--- config.mk ---
export PLATFORM = asap7
export DESIGN_NAME = seq_mult
export DESIGN_NICKNAME = d
export VERILOG_FILES = /design/src/rtl/seq_mult.sv
export SDC_FILE = /design/constraint.sdc
export NUM_CORES = 1
export LEC_CHECK = 0
export BUFFER_PORTS_ARGS = -buffer_cell BUFx2_ASAP7_75t_R
export CORE_ASPECT_RATIO = 0.7
export CORE_MARGIN = 1
export CORE_UTILIZATION = 57
export CORNER = BC
export DETAILED_ROUTE_END_ITERATION = 16
export HOLD_SLACK_MARGIN = 6.0
export PLACE_DENSITY = 0.76
export SYNTH_ARGS = -nofsm -noshare
export SYNTH_HDL_FRONTEND = slang
export SYNTH_SLANG_ARGS = --single-unit
--- constraint.sdc ---
# times in ps, capacitances in fF
create_clock -name clk -period 875 [get_ports clk]
set_clock_uncertainty 20 [all_clocks]
set_input_delay 43.75 -clock clk [delete_from_list [all_inputs] [get_ports clk]]
set_output_delay 43.75 -clock clk [all_outputs]
set_load 2 [all_outputs]
--- src/rtl/seq_mult.sv ---
// ---------------------------------------------------------------------------
// seq_mult
// Multi-cycle shift-add multiplier. Each operation multiplies two WIDTH-bit
// operands and produces a 2*WIDTH-bit result. One shift-add step runs per
// clock. Operands can be unsigned or signed two's complement, chosen per
// operation. Signed operations multiply the operand magnitudes and then fix
// the sign at the end. This is the multiply unit used next to the ALU for the
// multi-cycle MULT/MULTU instructions.
//
// Ports
//   clk          rising-edge clock
//   rst_n        synchronous active-low reset
//   start        starts a new multiply; accepted only while idle
//   is_signed    1 = signed operands, 0 = unsigned; sampled with start
//   multiplicand operand A, sampled with start
//   multiplier   operand B, sampled with start
//   busy         high while an operation is in progress
//   done         one-cycle pulse when product is updated
//   product      result register; holds its value until the next done
// ---------------------------------------------------------------------------
module seq_mult #(
  parameter int WIDTH = 32
) (
  input  logic                   clk,
  input  logic                   rst_n,
  input  logic                   start,
  input  logic                   is_signed,
  input  logic [WIDTH-1:0]       multiplicand,
  input  logic [WIDTH-1:0]       multiplier,
  output logic                   busy,
  output logic                   done,
  output logic [2*WIDTH-1:0]     product
);

  localparam int CW = $clog2(WIDTH);

  typedef enum logic [1:0] {
    IDLE = 2'd0,
    RUN  = 2'd1,
    FIX  = 2'd2
  } state_t;

  state_t            state;
  state_t            state_next;

  logic [WIDTH-1:0]  hi;
  logic [WIDTH-1:0]  lo;
  logic [WIDTH-1:0]  mcand;
  logic [CW-1:0]     count;
  logic              neg;

  logic              last_step;
  logic [WIDTH:0]    sum;
  logic [2*WIDTH-1:0] acc;
  logic [WIDTH-1:0]  a_mag;
  logic [WIDTH-1:0]  b_mag;

  // Two's-complement magnitude. The most negative value maps to
  // 2^(WIDTH-1). That still fits because the result is read as unsigned.
  function automatic logic [WIDTH-1:0] magnitude(input logic [WIDTH-1:0] v,
                                                  input logic sgn);
    logic [WIDTH-1:0] one;
    one = {{(WIDTH-1){1'b0}}, 1'b1};
    if (sgn && v[WIDTH-1])
      return (~v) + one;
    else
      return v;
  endfunction

  assign a_mag     = magnitude(multiplicand, is_signed);
  assign b_mag     = magnitude(multiplier, is_signed);
  assign last_step = (count == CW'(WIDTH - 1));
  assign acc       = {hi, lo};

  // The sum is one bit wider than hi so the add carry is kept. On the right
  // shift, that carry becomes the new MSB of hi.
  assign sum = {1'b0, hi} + (lo[0] ? {1'b0, mcand} : {(WIDTH+1){1'b0}});

  always_ff @(posedge clk) begin
    if (!rst_n)
      state <= IDLE;
    else
      state <= state_next;
  end

  always_comb begin
    state_next = state;
    busy       = 1'b0;
    case (state)
      IDLE: begin
        if (start)
          state_next = RUN;
      end
      RUN: begin
        busy = 1'b1;
        if (last_step)
          state_next = FIX;
      end
      FIX: begin
        busy       = 1'b1;
        state_next = IDLE;
      end
      default: state_next = IDLE;
    endcase
  end

  // Datapath: load the magnitudes when an operation starts, run one
  // shift-add step per RUN cycle, and apply the sign once in FIX.
  always_ff @(posedge clk) begin
    if (!rst_n) begin
      hi      <= '0;
      lo      <= '0;
      mcand   <= '0;
      count   <= '0;
      neg     <= 1'b0;
      done    <= 1'b0;
      product <= '0;
    end else begin
      done <= 1'b0;
      case (state)
        IDLE: begin
          if (start) begin
            mcand <= a_mag;
            lo    <= b_mag;
            hi    <= '0;
            count <= '0;
            neg   <= is_signed & (multiplicand[WIDTH-1] ^ multiplier[WIDTH-1]);
          end
        end
        RUN: begin
          hi    <= sum[WIDTH:1];
          lo    <= {sum[0], lo[WIDTH-1:1]};
          count <= count + CW'(1);
        end
        FIX: begin
          // Negating a zero result gives zero again, so the product is
          // never a "negative zero".
          product <= neg ? -acc : acc;
          done    <= 1'b1;
        end
        default: ;
      endcase
    end
  end

endmodule

==> results_dict.tcl, run 1 <==
set metrics [dict create \
    status "complete, no violations" \
    globalRoute.totalOverflow 0 \
    maxSlewHeadroom_pct 44.5 \
    cts.root.buffer_cell "BUFx8_ASAP7_75t_R" \
    synthTopCellsByArea "DFFHQNx1_ASAP7_75t_R (27%), XNOR2x2_ASAP7_75t_R (9.5%), AO21x1_ASAP7_75t_R (7.8%), XOR2x2_ASAP7_75t_R (6.1%), OA211x2_ASAP7_75t_R (6.0%)" \
    finalWeightedCongestion 0.632 \
    synth_seq_cells 169 \
    die_h_um 17.0 \
    postCtsSetupBuffers 0 \
    end_kind "output pin" \
    synth.yosys.warnings 1 \
    wl_m2_mm 1.88 \
    worst_hold_path_class "in2reg" \
    critPathSlowestCell "DFFHQNx1_ASAP7_75t_R" \
    critical_path.startpoint "state[1]" \
    critical_path.endpoint "busy" \
    type_of_the_setup_path_with_the_least_slack "reg2out" \
    min_period_over_period_pct 50.8 \
    clkTransAtPathRegs_ps 12 \
    design_area_um2 202 \
    r2r_setup_slack_ps 472 \
    reg2reg_to "hi[30]" \
    crit_chain "INVx1 > BUFx3 > NAND2x1 > BUFx3 > NAND2x1 > BUFx2" \
    final_period_minus_worst_setup_slack_ps 445 \
    vdd.ir_drop.worst_v 0.00221 \
    row_count 55 \
    synth.distinct_cells 41 \
    postSynthNetCount 1548 \
    dominantRegCellSynth "DFFHQNx1_ASAP7_75t_R" \
    clock_path_buffers 2 \
    worst_r2r_startpoint "lo[0]" \
    cts-htree-levels 4 \
    chipWidth_um 23.5 \
    finalHoldViolCount 0 \
    seq_area_frac_synth_pct 26.8 \
    initial_utilization_pct 57.8 \
    die-area_um2 400 \
    post-place-ws_ps 481 \
    final.setup.worst_slack_ps 430 \
    required_ps 811 \
    highest_net_fanout_along_the_worst_path 46 \
    fin_setup_tns_ps 0 \
    core-area_um2 318 \
    cts_tree "built" \
    clock_latency_ps 62 \
    dpl-instance-area_um2 189 \
    synth-async-reset-ratio_pct 0 \
    power.density_nw_per_um2 4550 \
    pin_count_of_the_biggest_net_entering_global_routing 78 \
    m3_length_mm 1.61 \
    numCtsBuffers 17 \
    drv.max_cap_violation_count 0 \
    post_cts.resized_instances 0 \
    synth_most_common_cell "DFFHQNx1_ASAP7_75t_R" \
    post_route_cells_drive_above_1_share_pct 46.6 \
    drtAntennaViolNets 0 \
    dp_hpwl_mm 3.19 \
    number_of_instances_in_the_synthesized_netlist 1479 \
    drt_first_pass_iters 4 \
    finalCoreUtilization_pct 63.6 \
    rr_worst_depth 10 \
    setup_viol 0 \
    worst_hold_slack_ps 8.94 \
    report.power.total_uw 921 \
    port_buffers 133 \
    setup_repair_after_global_routing_missed_its_margin "false" \
    syn_to_final_growth_pct 9.91 \
    clock-sinks 169 \
    crit_buf_inv 4 \
    arrival_time_of_data_at_the_critical_path_endpoint_ps 381 \
    drc 0 \
    grtUsageTotal_pct 12.6 \
    synth.top_cell.area_share_pct 26.8 \
    floorplan.io_pins 134 \
    p_leak_nw 145 \
    worstSetupPathDepth 6 \
    netlist_top_cells_count "DFFHQNx1_ASAP7_75t_R (169), AO21x1_ASAP7_75t_R (165), BUFx2_ASAP7_75t_R (115)" \
    synth_largest_area_cell "DFFHQNx1_ASAP7_75t_R" \
    grt_first_pass_wirelength_mm 6.51 \
    fmaxAchievable_ghz 2.25 \
    critical_path.max_stage_delay_ps 83 \
    tightestPinTransition_ps 177 \
    timing.critical_path.from_type "flip-flop" \
    vias 14200 \
    post_placement_cell_count 1611 \
    timing_max_transition_violations_final 0 \
    synthesis.area_um2 184 \
    fin_cells 1716 \
    grt_pass1_vias 12200 \
    m4RoutedLength_um 668 \
    final_net_count 1663 \
    antenna_cells 0 \
    drt-wirelength-per-cell_um 2.47 \
    initialDrtViolationCount 464 \
    synth.avg_cell_area_um2 0.125 \
    viasPerCell 8.30 \
    critical_path.top_delay_family "buffers and inverters" \
    totalWireLength_mm 4.24 \
]
## per-layer routing
metal / part of all wire, % / vias up / track usage (%)
M1: - / 5409 / -
M4: 16 / 84 / 5.54
M6: 0 / 0 / 0
M5: 1.8 / 2 / 2.13
M7: 0 / - / 0
M3: 38 / 1133 / 19.0
M2: 44 / 7612 / 35.8
## area by class of cell
cell class              count  area, µm²
inverters                 111       4.86
clock inverters             8       1.28
repair buffers            215       15.8
clock buffers              23       6.68
flip-flops and latches    169       49.3
fillers                  1636        116
well taps                 110       3.21
multi-input cells        1080        121
## report_power, final
group          internal (mW)  switching [mW]  total, mW  leakage [nW]
registers              0.313          0.0297      0.343          27.7
logic                  0.118          0.0957      0.213           110
clock network          0.226           0.139      0.365          7.39
total                  0.657           0.264      0.921           145
## worst min-delay path, cell delays in order
cell	delay, ps
BUFx2_ASAP7_75t_R	10
BUFx2_ASAP7_75t_R	14
XNOR2x2_ASAP7_75t_R	16
AO21x1_ASAP7_75t_R	13
OAI21x1_ASAP7_75t_R	5
## sequential cells by signal, indices dropped and copies added (netlist names)
register / cells
done: 1
neg: 1
count: 5
state: 2
lo: 32
hi: 32
mcand: 32
product: 64
## layout by cell type (no fill, tap or decap), types with 4 or more instances in the layout
cell | Yosys | routed
OR3x1_ASAP7_75t_R | 40 | 40
AOI211x1_ASAP7_75t_R | 7 | 7
OA21x2_ASAP7_75t_R | 82 | 82
DFFHQNx1_ASAP7_75t_R | 169 | 167
MAJx2_ASAP7_75t_R | 16 | 16
AND3x1_ASAP7_75t_R | 47 | 47
AO32x1_ASAP7_75t_R | 37 | 37
BUFx16f_ASAP7_75t_R | 0 | 16
AOI21x1_ASAP7_75t_R | 14 | 14
XNOR2x2_ASAP7_75t_R | 109 | 109
XOR2x2_ASAP7_75t_R | 70 | 70
AND5x1_ASAP7_75t_R | 8 | 8
OA211x2_ASAP7_75t_R | 95 | 95
OR5x1_ASAP7_75t_R | 4 | 4
AO21x1_ASAP7_75t_R | 165 | 165
AND4x1_ASAP7_75t_R | 32 | 32
OR4x1_ASAP7_75t_R | 14 | 14
AO221x1_ASAP7_75t_R | 10 | 10
AND2x2_ASAP7_75t_R | 75 | 75
OAI22x1_ASAP7_75t_R | 30 | 30
NOR2x1_ASAP7_75t_R | 63 | 63
INVx1_ASAP7_75t_R | 111 | 111
BUFx3_ASAP7_75t_R | 4 | 8
OAI21x1_ASAP7_75t_R | 26 | 26
NAND2x1_ASAP7_75t_R | 70 | 70
OR2x2_ASAP7_75t_R | 39 | 39
BUFx2_ASAP7_75t_R | 115 | 207
AO31x2_ASAP7_75t_R | 4 | 4
## timing repair
action / 4_1_cts / 5_1_grt
setup endpoints to repair: 0 / 0
hold buffers: 74 / 0
endpoints found under the hold margin: 60 / 0
## kinds of logic (layout without fill, tap and decap cells)
family | Yosys count | after routing | share of synthesized area, %
flip-flops | 169 | 169 | 26.8
adder cells (fa/ha/maj) | 17 | 17 | 1.25
XOR/XNOR | 182 | 182 | 15.9
AND/OR/NAND/NOR | 401 | 401 | 20.1
AO/OA/AOI/OAI | 480 | 480 | 28.6
buffers and inverters | 230 | 357 | 7.38
## how the worst min path moves through the flow
stage | startpoint | to | slack [ps] | cells after the start
2_1_floorplan | lo[6] | lo[6] | 19 | 1
3_3_place_gp | lo[6] | lo[6] | 21 | 1
3_5_place_dp | lo[6] | lo[6] | 22 | 1
4_1_cts | multiplicand[16] | mcand[16] | 6 | 4
5_1_grt | multiplier[5] | lo[5] | 8 | 5
6_report | multiplier[5] | lo[5] | 9 | 5
Power figures use the tool's default switching activity.
==> inputs of run 2 (changes only) <==
CORE_UTILIZATION = 55   (was 57)
clock period = 371 ps   (was 875 ps; I/O delays follow)
==> run 2 against run 1 <==
Die area increased by 3.3%. Count of clock-buffer cells in the layout increased by 1. Global-route usage increased by 0.50 points. First-iteration DRC count increased by 12%. Flip-flop and latch count unchanged. Setup slack got worse by 420 ps. Power increased by 140%. Non-clock buffer count increased by 200. Wire length increased by 7.2%. Register-to-register slack got worse by 470 ps. Utilization increased by 2.3 points. Final area increased by 7.4%. Critical path type is now reg2reg. Largest cell class unchanged. Largest power group unchanged.
==> results_dict.tcl, run 2 (synthesized netlist as in run 1, its figures left out) <==
set metrics [dict create \
    syn_to_final_growth_pct 18.1 \
    drc 0 \
    clock-sinks 169 \
    clock_path_buffers 2 \
    mostFrequentLayoutCells "BUFx2_ASAP7_75t_R (382), DFFHQNx1_ASAP7_75t_R (167), AO21x1_ASAP7_75t_R (163)" \
    final_net_count 1863 \
    drt_first_pass_iters 4 \
    fmaxAchievable_ghz 2.74 \
    grt_first_pass_wirelength_mm 6.98 \
    clock_latency_ps 65 \
    cts_tree "built" \
    globalRoute.totalOverflow 0 \
    pin_count_of_the_biggest_net_entering_global_routing 87 \
    setup_viol 0 \
    post-place-ws_ps 31.4 \
    maxSlewHeadroom_pct 38.4 \
    grtUsageTotal_pct 13.1 \
    min_period_over_period_pct 98.4 \
    dp_hpwl_mm 3.29 \
    initialDrtViolationCount 521 \
    floorplan.io_pins 134 \
    tightestPinTransition_ps 197 \
    antenna_cells 0 \
    grt_pass1_vias 13200 \
    numCtsBuffers 17 \
    layout_commonest_cell "BUFx2_ASAP7_75t_R" \
    totalWireLength_mm 4.55 \
    port_buffers 133 \
    p_leak_nw 156 \
    m3_length_mm 1.82 \
    finalHoldViolCount 0 \
    clkTransAtPathRegs_ps 11 \
    cts-htree-levels 4 \
    power.density_nw_per_um2 10400 \
    wl_m2_mm 1.92 \
    setup_repair_after_global_routing_missed_its_margin "false" \
    die_h_um 17.3 \
    chipWidth_um 23.9 \
    initial_utilization_pct 55.8 \
    die-area_um2 413 \
    vdd.ir_drop.worst_v 0.00635 \
    finalWeightedCongestion 0.634 \
    final_period_minus_worst_setup_slack_ps 365 \
    report.power.total_mw 2.26 \
    vias 15200 \
    timing_max_transition_violations_final 0 \
    final.setup.worst_slack_ps 5.92 \
    drtAntennaViolNets 0 \
    timing.critical_path.from_type "flip-flop" \
    core-area_um2 330 \
    drv.max_cap_violation_count 0 \
    drt-wirelength-per-cell_um 2.37 \
    post_cts.resized_instances 0 \
    top_register "product" \
    type_of_the_setup_path_with_the_least_slack "reg2reg" \
    m4RoutedLength_um 714 \
    required_ps 396 \
    cts_hold_repair.buffers 248 \
    fin_cells 1918 \
    arrival_time_of_data_at_the_critical_path_endpoint_ps 390 \
    largest_reg_flops 64 \
    postCtsSetupBuffers 0 \
    cts.root.buffer_cell "BUFx8_ASAP7_75t_R" \
    status "complete, no violations" \
    post_placement_cell_count 1639 \
    worst_hold_path_class "in2reg" \
    row_count 56 \
    viasPerCell 7.92 \
    top_layer_used "M6" \
    post_route_cells_drive_above_1_share_pct 52.7 \
    highest_net_fanout_along_the_worst_path 48 \
    end_kind "flip-flop" \
    finalCoreUtilization_pct 65.9 \
]
-- run 2: worst max-delay path: stages, from the launching register on --
cell,delay (ps)
DFFHQNx2_ASAP7_75t_R,42
BUFx3_ASAP7_75t_R,22
BUFx6f_ASAP7_75t_R,23
NOR2x1_ASAP7_75t_R,31
XNOR2x2_ASAP7_75t_R,31
AO32x1_ASAP7_75t_R,28
AND2x2_ASAP7_75t_R,19
AO221x1_ASAP7_75t_R,25
AO221x1_ASAP7_75t_R,29
AO221x1_ASAP7_75t_R,24
XNOR2x2_ASAP7_75t_R,19
OAI22x1_ASAP7_75t_R,10
-- run 2: worst paths after layout --
check | start | end | slack, ps | cells past startpoint
max | lo[0] | hi[30] | 6 | 11
min | multiplicand[18] | mcand[18] | 8 | 7
max reg2reg | lo[0] | hi[30] | 6 | 11
min reg2reg | lo[6] | lo[6] | 22 | 1
-- run 2: routing by layer --
layer | global-route usage [%] | up-vias
M5 | 2.00 | 4
M4 | 4.87 | 96
M3 | 21.3 | 1245
M7 | 0 | -
M2 | 36.8 | 8042
M6 | 0 | 0
M1 | - | 5811
-- run 2: layout make-up --
class                           count  area, µm²
Clock buffer                       24       6.75
Timing Repair Buffer              415       30.9
Sequential cell                   169       49.3
Tap cell                          112       3.27
Multi-Input combinational cell   1080        121
Clock inverter                      7       1.05
Inverter                          111       4.86
Fill cell                        1579        112
-- run 2: through the flow --
step / area, µm² / TNS [ps] / hold WS [ps]
floorplan: 185 / -30.6 / 6.85
global placement: 192 / 0 / 21.2
detailed placement: 192 / 0 / 22.1
CTS: 217 / 0 / 6.47
global route: 217 / 0 / 7.18
finish: 217 / 0 / 7.59
-- run 2: where the power goes --
group | internal [mW] | switching (mW)
Sequential | 0.738 | 0.0627
Combinational | 0.337 | 0.256
Clock | 0.535 | 0.327
Total | 1.61 | 0.646
==> inputs of run 3 (changes only) <==
==> constraint.sdc (replaced) <==
# times in ps, capacitances in fF
create_clock -name clk -period 371 [get_ports clk]
set_clock_uncertainty 20 [all_clocks]
set_input_delay 37.1 -clock clk [delete_from_list [all_inputs] [get_ports clk]]
set_output_delay 37.1 -clock clk [all_outputs]
set_load 10 [all_outputs]
==> run 3 against run 2 <==
Combinational power shrank 6.1%. Power shrank 3.3%. Global-route usage shrank 0.28 points. First-iteration DRC count shrank 26%. Count of clock-buffer cells in the layout shrank 4. Clock power shrank 3.8%. Critical path depth shrank 1. Via count shrank 1.3%. Setup slack gained 3.3 ps. Cell count shrank 5.3%. Final area shrank 3.2%.
==> results_dict.tcl, run 3 (synthesized netlist as in run 1, its figures left out) <==
set metrics [dict create \
    totalWireLength_mm 4.47 \
    power.density_nw_per_um2 10400 \
    initial_utilization_pct 55.8 \
    post_cts.resized_instances 0 \
    grt_first_pass_wirelength_mm 6.81 \
    final_net_count 1762 \
    worst_hold_path_class "in2reg" \
    post_route_cells_drive_above_1_share_pct 49.9 \
    pwr-share-clk_pct 38.0 \
    drtAntennaViolNets 0 \
    initialDrtViolationCount 388 \
    timing_max_transition_violations_final 0 \
    design_area_um2 210 \
    setup_repair_after_global_routing_missed_its_margin "false" \
    rr_worst_depth 10 \
    drc 0 \
    maxSlewHeadroom_pct 45.2 \
    globalRoute.totalOverflow 0 \
    grtUsageTotal_pct 12.9 \
    core-area_um2 330 \
    post_placement_cell_count 1649 \
    dp_hpwl_mm 3.35 \
    viasPerCell 8.26 \
    grt_pass1_vias 12800 \
    vias 15000 \
    required_ps 398 \
    switchingPower_uw 651 \
    dpl-instance-area_um2 193 \
    p_leak_nw 152 \
    status "complete, no violations" \
    setup_viol 0 \
    end_kind "flip-flop" \
    worst_r2r_startpoint "lo[0]" \
    r2r_setup_slack_ps 9 \
    cts.root.buffer_cell "BUFx8_ASAP7_75t_R" \
    postCtsSetupBuffers 0 \
    min_period_over_period_pct 97.5 \
    floorplan.io_pins 134 \
    critical_path.startpoint "lo[0]" \
    cts-htree-levels 4 \
    antenna_cells 0 \
    die-area_um2 413 \
    switching_share_of_power_pct 29.8 \
    vdd.ir_drop.worst_v 0.00549 \
    pin_count_of_the_biggest_net_entering_global_routing 93 \
    cts_hold_repair.buffers 136 \
    tightestPinTransition_ps 175 \
    top_register "product" \
    syn_to_final_growth_pct 14.3 \
    die_h_um 17.3 \
    timing.critical_path.from_type "flip-flop" \
    layout_commonest_cell "BUFx2_ASAP7_75t_R" \
    fin_cells 1817 \
    clock_path_buffers 2 \
    finalWeightedCongestion 0.619 \
    drt-wirelength-per-cell_um 2.46 \
    critical_path.endpoint "hi[30]" \
    cts_tree "built" \
    clock-sinks 169 \
    clkTransAtPathRegs_ps 11 \
    drt_first_pass_iters 4 \
    power.share.combinational_pct 25.6 \
    highest_net_fanout_along_the_worst_path 69 \
    drv.max_cap_violation_count 0 \
    numCtsBuffers 17 \
    port_buffers 133 \
    type_of_the_setup_path_with_the_least_slack "reg2reg" \
    chipWidth_um 23.9 \
    mostFrequentLayoutCells "BUFx2_ASAP7_75t_R (270), DFFHQNx1_ASAP7_75t_R (167), AO21x1_ASAP7_75t_R (163)" \
    row_count 56 \
    largest_reg_flops 64 \
    reg2reg_to "hi[30]" \
    final_period_minus_worst_setup_slack_ps 362 \
    arrival_time_of_data_at_the_critical_path_endpoint_ps 389 \
    p_int_mw 1.53 \
    seqPwrFrac_pct 36.4 \
    finalHoldViolCount 0 \
    clock_latency_ps 63 \
    fmaxAchievable_ghz 2.76 \
]
==> run 3: critical path, cell delays in order (launching register included) <==
cell and delay (ps):
DFFHQNx2_ASAP7_75t_R 49, BUFx6f_ASAP7_75t_R 28, NOR2x1_ASAP7_75t_R 34, XNOR2x2_ASAP7_75t_R 32
AO32x1_ASAP7_75t_R 28, AND2x2_ASAP7_75t_R 19, AO221x1_ASAP7_75t_R 25, AO221x1_ASAP7_75t_R 29
AO221x1_ASAP7_75t_R 24, XNOR2x2_ASAP7_75t_R 19, OAI22x1_ASAP7_75t_R 10
==> run 3: final cells by class <==
cell class	count	area, µm²
Fill cell	1623	119
Tap cell	112	3.27
Multi-Input combinational cell	1080	121
Timing Repair Buffer	314	23.8
Sequential cell	169	49.3
Inverter	111	4.86
Clock buffer	20	5.98
Clock inverter	11	1.87
==> run 3: metal layers <==
layer  wire [µm]  track usage, %  vias to the layer above
M7             0               0                        -
M6             0               0                        0
M5            72            1.78                        0
M4           758            5.90                       95
M3          1730            19.8                     1228
M2          1910            36.4                     8073
M1             -               -                     5608
==> run 3: worst min-delay path by stage <==
stage,startpoint,end,slack [ps],cells past startpoint
5_1_grt,multiplicand[9],mcand[9],8,4
2_1_floorplan,lo[6],lo[6],19,1
4_1_cts,multiplicand[9],mcand[9],6,4
6_report,multiplicand[9],mcand[9],8,4
3_5_place_dp,lo[6],lo[6],21,1
3_3_place_gp,lo[6],lo[6],21,1
==> run 3: power by group through the flow <==
stage          clock network, mW  logic, mW  registers, mW
6_report                   0.829      0.557          0.795
5_1_grt                    0.852      0.575          0.796
4_1_cts                    0.829      0.551          0.793
3_5_place_dp                   0      0.514          0.814
3_3_place_gp                   0      0.511          0.813
2_1_floorplan                  0      0.459          0.796
==> run 3: per-stage QoR <==
stage	utilization [%]	worst slack [ps]	power [mW]	hold slack, ps	setup TNS (ps)
6_report	63.8	9.25	2.18	8.16	0
5_1_grt	63.8	6.90	2.22	7.69	0
4_1_cts	63.8	10.7	2.17	6.05	0
3_5_place_dp	58.4	20.6	1.33	21.3	0
3_3_place_gp	58.4	23.4	1.32	20.8	0
2_1_floorplan	-	-11.8	1.25	19.4	-30.6
